<file path="config.mk">
export PLATFORM = ihp-sg13g2
export DESIGN_NAME = fir_transpose_bank
export DESIGN_NICKNAME = d
export VERILOG_FILES = /design/src/rtl/fir_pkg.sv /design/src/rtl/fir_coef_bank.sv /design/src/rtl/fir_transpose_bank.sv
export SDC_FILE = /design/constraint.sdc
export NUM_CORES = 2
export LEC_CHECK = 0
export BUFFER_PORTS_ARGS = -buffer_cell sg13g2_buf_4
export CAP_MARGIN = 20
export CORE_MARGIN = 22
export CORE_UTILIZATION = 60
export DETAILED_ROUTE_END_ITERATION = 10
export PLACE_DENSITY = 0.84
export SLEW_MARGIN = 20
export SYNTH_ARGS = -nofsm -noshare
export SYNTH_HDL_FRONTEND = slang
export SYNTH_HIERARCHICAL = 1
export SYNTH_SLANG_ARGS = --single-unit
export TNS_END_PERCENT = 50
</file>
<file path="constraint.sdc">
create_clock -name Clk -period 5.9 [get_ports Clk]
set_clock_uncertainty 0.15 [all_clocks]
set_input_delay 0.295 -clock Clk [delete_from_list [all_inputs] [get_ports Clk]]
set_output_delay 0.295 -clock Clk [all_outputs]
set_load 0.02 [all_outputs]
</file>
<file path="src/rtl/fir_pkg.sv">
// Shared types and width helpers for the transposed-form FIR with banked coefficients.
package fir_pkg;

   typedef enum logic {RUN = 1'b0, SWAP_WAIT = 1'b1} fir_state_e;

   function automatic int prod_w(input int data_w, input int coef_w);
      return data_w + coef_w;
   endfunction

   function automatic int acc_w(input int data_w, input int coef_w, input int taps);
      return data_w + coef_w + $clog2(taps);
   endfunction

endpackage

</file>
<file path="src/rtl/fir_coef_bank.sv">
// Double-buffered coefficient storage: host writes the shadow bank, a single-edge copy
// moves it into the active bank that feeds the multipliers.
module fir_coef_bank
   import fir_pkg::*;
#(
   parameter int COEF_W = 12,
   parameter int TAPS   = 16
)
(
   input  logic                     clk,
   input  logic                     rst_n,
   input  logic                     load,
   input  logic [7:0]               write_address,
   input  logic [COEF_W-1:0]        write_value,
   input  logic                     copy,
   input  logic [7:0]               read_address,
   output logic [COEF_W-1:0]        read_value,
   output logic [TAPS*COEF_W-1:0]   coef
);

   logic [COEF_W-1:0] shadow_r [TAPS];
   logic [COEF_W-1:0] active_r [TAPS];
   logic [COEF_W-1:0] read_sel_s;
   logic [COEF_W-1:0] read_value_r;

   // Shadow bank write; addresses past the last tap match nothing and are dropped
   always_ff @(posedge clk or negedge rst_n) begin
      if (!rst_n) begin
         for (int i = 0; i < TAPS; i++) shadow_r[i] <= {COEF_W{1'b0}};
      end else begin
         for (int i = 0; i < TAPS; i++) begin
            if (load && (write_address == 8'(i))) shadow_r[i] <= write_value;
         end
      end
   end

   // Active bank copy; a load on the copy edge is forwarded so it is not lost
   always_ff @(posedge clk or negedge rst_n) begin
      if (!rst_n) begin
         for (int i = 0; i < TAPS; i++) active_r[i] <= {COEF_W{1'b0}};
      end else if (copy) begin
         for (int i = 0; i < TAPS; i++) begin
            active_r[i] <= (load && (write_address == 8'(i))) ? write_value : shadow_r[i];
         end
      end
   end

   // Read mux over the active bank, zero for out-of-range addresses
   always_comb begin
      read_sel_s = {COEF_W{1'b0}};
      for (int i = 0; i < TAPS; i++) begin
         read_sel_s = read_sel_s | ((read_address == 8'(i)) ? active_r[i] : {COEF_W{1'b0}});
      end
   end

   // Registered read port
   always_ff @(posedge clk or negedge rst_n) begin
      if (!rst_n) read_value_r <= {COEF_W{1'b0}};
      else        read_value_r <= read_sel_s;
   end

   // Flatten the active bank for the datapath
   always_comb begin
      coef = {(TAPS*COEF_W){1'b0}};
      for (int i = 0; i < TAPS; i++) coef[i*COEF_W +: COEF_W] = active_r[i];
   end

   assign read_value = read_value_r;

endmodule

</file>
<file path="src/rtl/fir_transpose_bank.sv">
// Transposed-form FIR with valid handshake and glitch-free coefficient bank swap.
// Define FIR_SAT_EN to saturate the output narrowing instead of wrapping.
module fir_transpose_bank
   import fir_pkg::*;
#(
   parameter int DATA_W    = 12,
   parameter int COEF_W    = 12,
   parameter int TAPS      = 16,
   parameter int OUT_SHIFT = 0
)
(
   input  logic                Clk,
   input  logic                Reset_n,
   input  logic [DATA_W-1:0]   Din,
   input  logic                Din_valid,
   output logic [DATA_W-1:0]   Dout,
   output logic                Dout_valid,
   input  logic                flush,
   input  logic                load,
   input  logic [7:0]          write_address,
   input  logic [COEF_W-1:0]   write_value,
   input  logic                coef_swap,
   output logic                swap_pending,
   input  logic [7:0]          read_address,
   output logic [COEF_W-1:0]   read_value
);

   localparam int PROD_W = prod_w(DATA_W, COEF_W);
   localparam int ACC_W  = acc_w(DATA_W, COEF_W, TAPS);
   localparam int RND_SH = (OUT_SHIFT > 0) ? OUT_SHIFT - 1 : 0;
   localparam logic signed [ACC_W:0] RND = (OUT_SHIFT > 0) ?
      ({{ACC_W{1'b0}}, 1'b1} << RND_SH) : {(ACC_W+1){1'b0}};
   localparam logic signed [ACC_W:0] SAT_MAX = {{(ACC_W+2-DATA_W){1'b0}}, {(DATA_W-1){1'b1}}};
   localparam logic signed [ACC_W:0] SAT_MIN = {{(ACC_W+2-DATA_W){1'b1}}, {(DATA_W-1){1'b0}}};

   fir_state_e                 state_r, state_next_s;
   logic                       copy_s;
   logic                       swap_pending_r;
   logic [TAPS*COEF_W-1:0]     coef_s;
   logic signed [PROD_W-1:0]   prod_raw_s [TAPS];
   logic signed [ACC_W-1:0]    prod_s [TAPS];
   logic signed [ACC_W-1:0]    z_r [TAPS-1];
   logic signed [ACC_W-1:0]    acc_s;
   logic signed [ACC_W:0]      rnd_s;
   logic signed [ACC_W:0]      shifted_s;
   logic signed [DATA_W-1:0]   narrow_s;
   logic [DATA_W-1:0]          dout_r;
   logic                       dout_valid_r;

   fir_coef_bank #(.COEF_W(COEF_W), .TAPS(TAPS)) u_bank (
      .clk           (Clk),
      .rst_n         (Reset_n),
      .load          (load),
      .write_address (write_address),
      .write_value   (write_value),
      .copy          (copy_s),
      .read_address  (read_address),
      .read_value    (read_value),
      .coef          (coef_s)
   );

   // Swap control: the copy waits for an idle input cycle so no sample sees a mixed bank
   always_comb begin
      state_next_s = state_r;
      copy_s       = 1'b0;
      case (state_r)
         RUN: begin
            if (coef_swap) state_next_s = SWAP_WAIT;
            else           state_next_s = RUN;
         end
         SWAP_WAIT: begin
            if (!Din_valid) begin
               copy_s       = 1'b1;
               state_next_s = RUN;
            end else begin
               state_next_s = SWAP_WAIT;
            end
         end
         default: state_next_s = RUN;
      endcase
   end

   // Swap state register
   always_ff @(posedge Clk or negedge Reset_n) begin
      if (!Reset_n) begin
         state_r        <= RUN;
         swap_pending_r <= 1'b0;
      end else begin
         state_r        <= state_next_s;
         swap_pending_r <= (state_next_s == SWAP_WAIT);
      end
   end

   // Per-tap products, sign-extended to accumulator width
   always_comb begin
      for (int k = 0; k < TAPS; k++) begin
         prod_raw_s[k] = $signed(Din) * $signed(coef_s[k*COEF_W +: COEF_W]);
         prod_s[k]     = {{(ACC_W-PROD_W){prod_raw_s[k][PROD_W-1]}}, prod_raw_s[k]};
      end
   end

   // Output tap, round-half-up shift and narrowing
   always_comb begin
      acc_s     = prod_s[0] + z_r[0];
      rnd_s     = {acc_s[ACC_W-1], acc_s} + RND;
      shifted_s = rnd_s >>> OUT_SHIFT;
      narrow_s  = shifted_s[DATA_W-1:0];
`ifdef FIR_SAT_EN
      if (shifted_s > SAT_MAX)      narrow_s = SAT_MAX[DATA_W-1:0];
      else if (shifted_s < SAT_MIN) narrow_s = SAT_MIN[DATA_W-1:0];
      else                          narrow_s = shifted_s[DATA_W-1:0];
`endif
   end

`ifndef FIR_SAT_EN
   logic unused_high_bits_s;
   assign unused_high_bits_s = ^{shifted_s[ACC_W:DATA_W], SAT_MAX, SAT_MIN};
`endif

   // Delay line and registered output; flush drops any coincident sample
   always_ff @(posedge Clk or negedge Reset_n) begin
      if (!Reset_n) begin
         for (int k = 0; k < TAPS-1; k++) z_r[k] <= {ACC_W{1'b0}};
         dout_r       <= {DATA_W{1'b0}};
         dout_valid_r <= 1'b0;
      end else if (flush) begin
         for (int k = 0; k < TAPS-1; k++) z_r[k] <= {ACC_W{1'b0}};
         dout_valid_r <= 1'b0;
      end else if (Din_valid) begin
         for (int k = 0; k < TAPS-2; k++) z_r[k] <= prod_s[k+1] + z_r[k+1];
         z_r[TAPS-2]  <= prod_s[TAPS-1];
         dout_r       <= narrow_s;
         dout_valid_r <= 1'b1;
      end else begin
         dout_valid_r <= 1'b0;
      end
   end

   assign Dout         = dout_r;
   assign Dout_valid   = dout_valid_r;
   assign swap_pending = swap_pending_r;

endmodule

</file>
==> flow_metrics.tcl <==
set metrics [dict create \
    comb_power_share_pct 32.2 \
    path_cells "buf_4, buf_1, buf_1, buf_1, buf_1, buf_1, nand2_1, o21ai_1, nor2b_1, nor2b_1, o21ai_1, o21ai_1, xor2_1, nor4_1, o21ai_1, a221oi_1, nand3b_1, nand3_1, a221oi_1, a21oi_1, nor4_1, xnor2_1, a21oi_1" \
    crit_start "Din[1]" \
    root_buffer "buf_16" \
    cp_max_fo 7 \
    vias_per_cell 6.92 \
    min_path_type "in -> reg" \
    crit_path_start_kind "primary input" \
    fin_area_um2 133000 \
    area_growth_pct 0.204 \
    p_per_area_nw_per_um2 111 \
    post-route-drc-count 0 \
    synth-warning-count 4 \
    grt_first_pass_wirelength_um 474000 \
    fin_crit_ns 4.20 \
    multi_input_area_um2 91300 \
    rows 124 \
    worst-path-buf-inv 6 \
    rsz0062_at_grt "false" \
    drt_wl_total_um 317000 \
    yosysSeqAreaShare_pct 21.8 \
    min_period_over_period_pct 71.1 \
    synth_comb_area_leader "simple AND/OR/NAND/NOR gates" \
    tapCellCount 0 \
    relSlewSlack_pct 67.8 \
    grt_usage_pct 14.9 \
    synth_xor_area_share_pct 23.8 \
    start_util_pct 60.2 \
    dieArea_um2 264000 \
    synth_top_area_share_pct 21.8 \
    cts-resized-gates 0 \
    nets 10442 \
    dr.pass1.iters 5 \
    synth-seq-cells 590 \
    overflow 0 \
    regArea_um2 28900 \
    fanout_violations 1 \
    cp_slowest_cell "a221oi_1" \
    post-cts-setup-buffer-count 0 \
    cts_tree "done" \
    fmax_mhz 238 \
    worstSkewPairLatency_ns 0.35 \
    synth_compound_area_share_pct 13.5 \
    slew_violations 0 \
    cts_htree_levels 4 \
    drt_iter0_drc 6220 \
    ioPinCount 72 \
    reg2reg_from "u_bank/coef[85]$_DFFE_PN0P_" \
    tns_ns 0 \
    layout_commonest_cell "nand2_1" \
    worst_ep_required_time_ns 5.97 \
    nFillCells 11523 \
    post-synth-top-area-cell "dfrbpq_1" \
    yosys_most_used_dff "dfrbpq_1" \
    placed_cell_area_um2 128000 \
    hold_viol_final 0 \
    violations "max-fanout violations" \
    synthMuxAreaShare_pct 6.12 \
    critPathTopFamily "compound AO/OA/AOI/OAI gates" \
    clk_pin_slew_ns 0.03 \
    wl_per_cell_um 30.4 \
    seqPwrFrac_pct 42.2 \
    synth_cell_types 41 \
    slowest_delay_ns 0.33 \
    p_clk_share_pct 25.6 \
    crit_path_end_kind "register" \
    grt_pass1_vias 65747 \
    crit_type "in -> reg" \
    routabilityCongestion 0.595 \
    synthCells 10426 \
    syn-num-nets 10472 \
    status "finished, violations left" \
    cts_buffers 91 \
    clockBufferDepth 3 \
    setup_viol 0 \
    ant_nets 0 \
    final_cell_mix "1868 x nand2_1, 1728 x xnor2_1, 829 x nor2_1" \
    swShare_pct 30.0 \
    grt_max_degree 17 \
    die_h_um 514 \
    max_slew.worst_pin.slew_ns 0.807 \
    yosys.area_share.simple_pct 25.5 \
    p_leak_uw 6.21 \
    crit_arrival_ns 4.26 \
    antenna_found_initial 0 \
    ir_worst_vdd_v 0.0142 \
    clock-sinks 590 \
    vias 72043 \
    maxCapViolations 0 \
    internal_power_uw 10300 \
    core_area_um2 220000 \
    syn_avg_cell_area_um2 12.7 \
    cpMostUsedCell "buf_1" \
    synth.area.top_cells "dfrbpq_1 22%, xnor2_1 19%, nand2_1 10%" \
    drive_gt1_share_pct 2.03 \
    die_w_um 514 \
    worst_hold_startpoint "write_value[1]" \
    synth_area_um2 133000 \
    hpwl_um 252000 \
    portBuffers 71 \
    switching_power_uw 4410 \
]
-- final timing paths --
path	cells after the start	slack (ns)	to
worst min-delay path	2	0.06	u_bank/shadow_r[121]$_DFF_PN0_
max in group asynchronous	8	3.89	z_r[226]$_DFFE_PN0P_
worst min register to register	2	0.13	Dout[8]$_DFFE_PN0P_
min in group asynchronous	2	0.25	u_bank/coef[122]$_DFFE_PN0P_
worst max register to register	22	1.80	z_r[235]$_DFFE_PN0P_
worst max-delay path	23	1.70	z_r[347]$_DFFE_PN0P_
-- metrics by stage --
step	hold slack [ns]	cells	total power, uW	utilization, %	setup slack, ns
after CTS	0.00256	10401	14600	60.3	1.86
after global routing	0.0106	10401	15200	60.3	1.36
after global placement	0.123	10294	10600	58.2	1.69
after detailed placement	0.128	10294	10800	58.2	1.50
final	0.0552	10407	14700	60.3	1.70
after floorplan	0.133	10426	9890	-	2.80
-- kinds of logic (layout without fill, tap and decap cells) --
group,after synthesis,after routing
buf+inv,1216,1191
simple gates,4181,4181
other cells,0,6
xor+xnor,2173,2173
compound gates,1820,1820
mux,446,446
flops,590,590
-- routing by layer --
metal	track usage [%]	wire, um
Metal2	35.8	144000
Metal3	22.7	134000
Metal4	2.39	37300
Metal5	0.220	2520
-- Yosys cell counts, types with 2 or more instances --
library cell and number:
nand2_1 1868, and2_2 2, o21ai_1 801, mux2_1 445, nand3_1 173, and4_1 16
buf_1 624, or4_1 9, a21oi_2 7, a22oi_1 188, nand4_1 121, buf_4 107
nor3_1 123, and2_1 266, dfrbpq_1 590, a221oi_1 81, buf_2 152, nor2_1 829
a21oi_1 602, xnor2_1 1728, nand2_2 6, a21o_1 141, inv_1 196, and3_1 27
nand2b_1 201, nor2b_2 2, or3_1 17, nor2_2 6, nor4_1 17, buf_8 105
buf_16 30, xor2_1 445, nor2b_1 239, nand3b_1 36, or2_1 220
-- sequential cells by signal (all words and copies together) (netlist names) --
register           count
swap_pending           1
Dout_valid             1
u_bank/read_value     12
u_bank/shadow_r      192
Dout                  12
z_r                  180
u_bank/coef          192
-- power by group through the flow --
stage,clock network [uW],registers (uW),logic (uW)
floorplan,0,6060,3830
global placement,0,6220,4430
detailed placement,0,6230,4600
CTS,3710,6190,4660
global route,3870,6220,5120
finish,3760,6200,4740
-- layout make-up --
class,instances,share of cell area [%]
multi-input combinational,8620,68.7
sequential,590,21.8
timing repair buffer,895,5.37
clock buffer,97,3.31
inverter,198,0.817
antenna,6,0.0246
clock inverter,1,0.00546
-- repair_timing --
| item | in CTS | in global routing |
|---|---|---|
| hold buffers | 9 | 0 |
| hold endpoints to repair | 12 | 0 |
| setup endpoints to repair | 0 | 0 |
(Power assumes the default switching activity.)
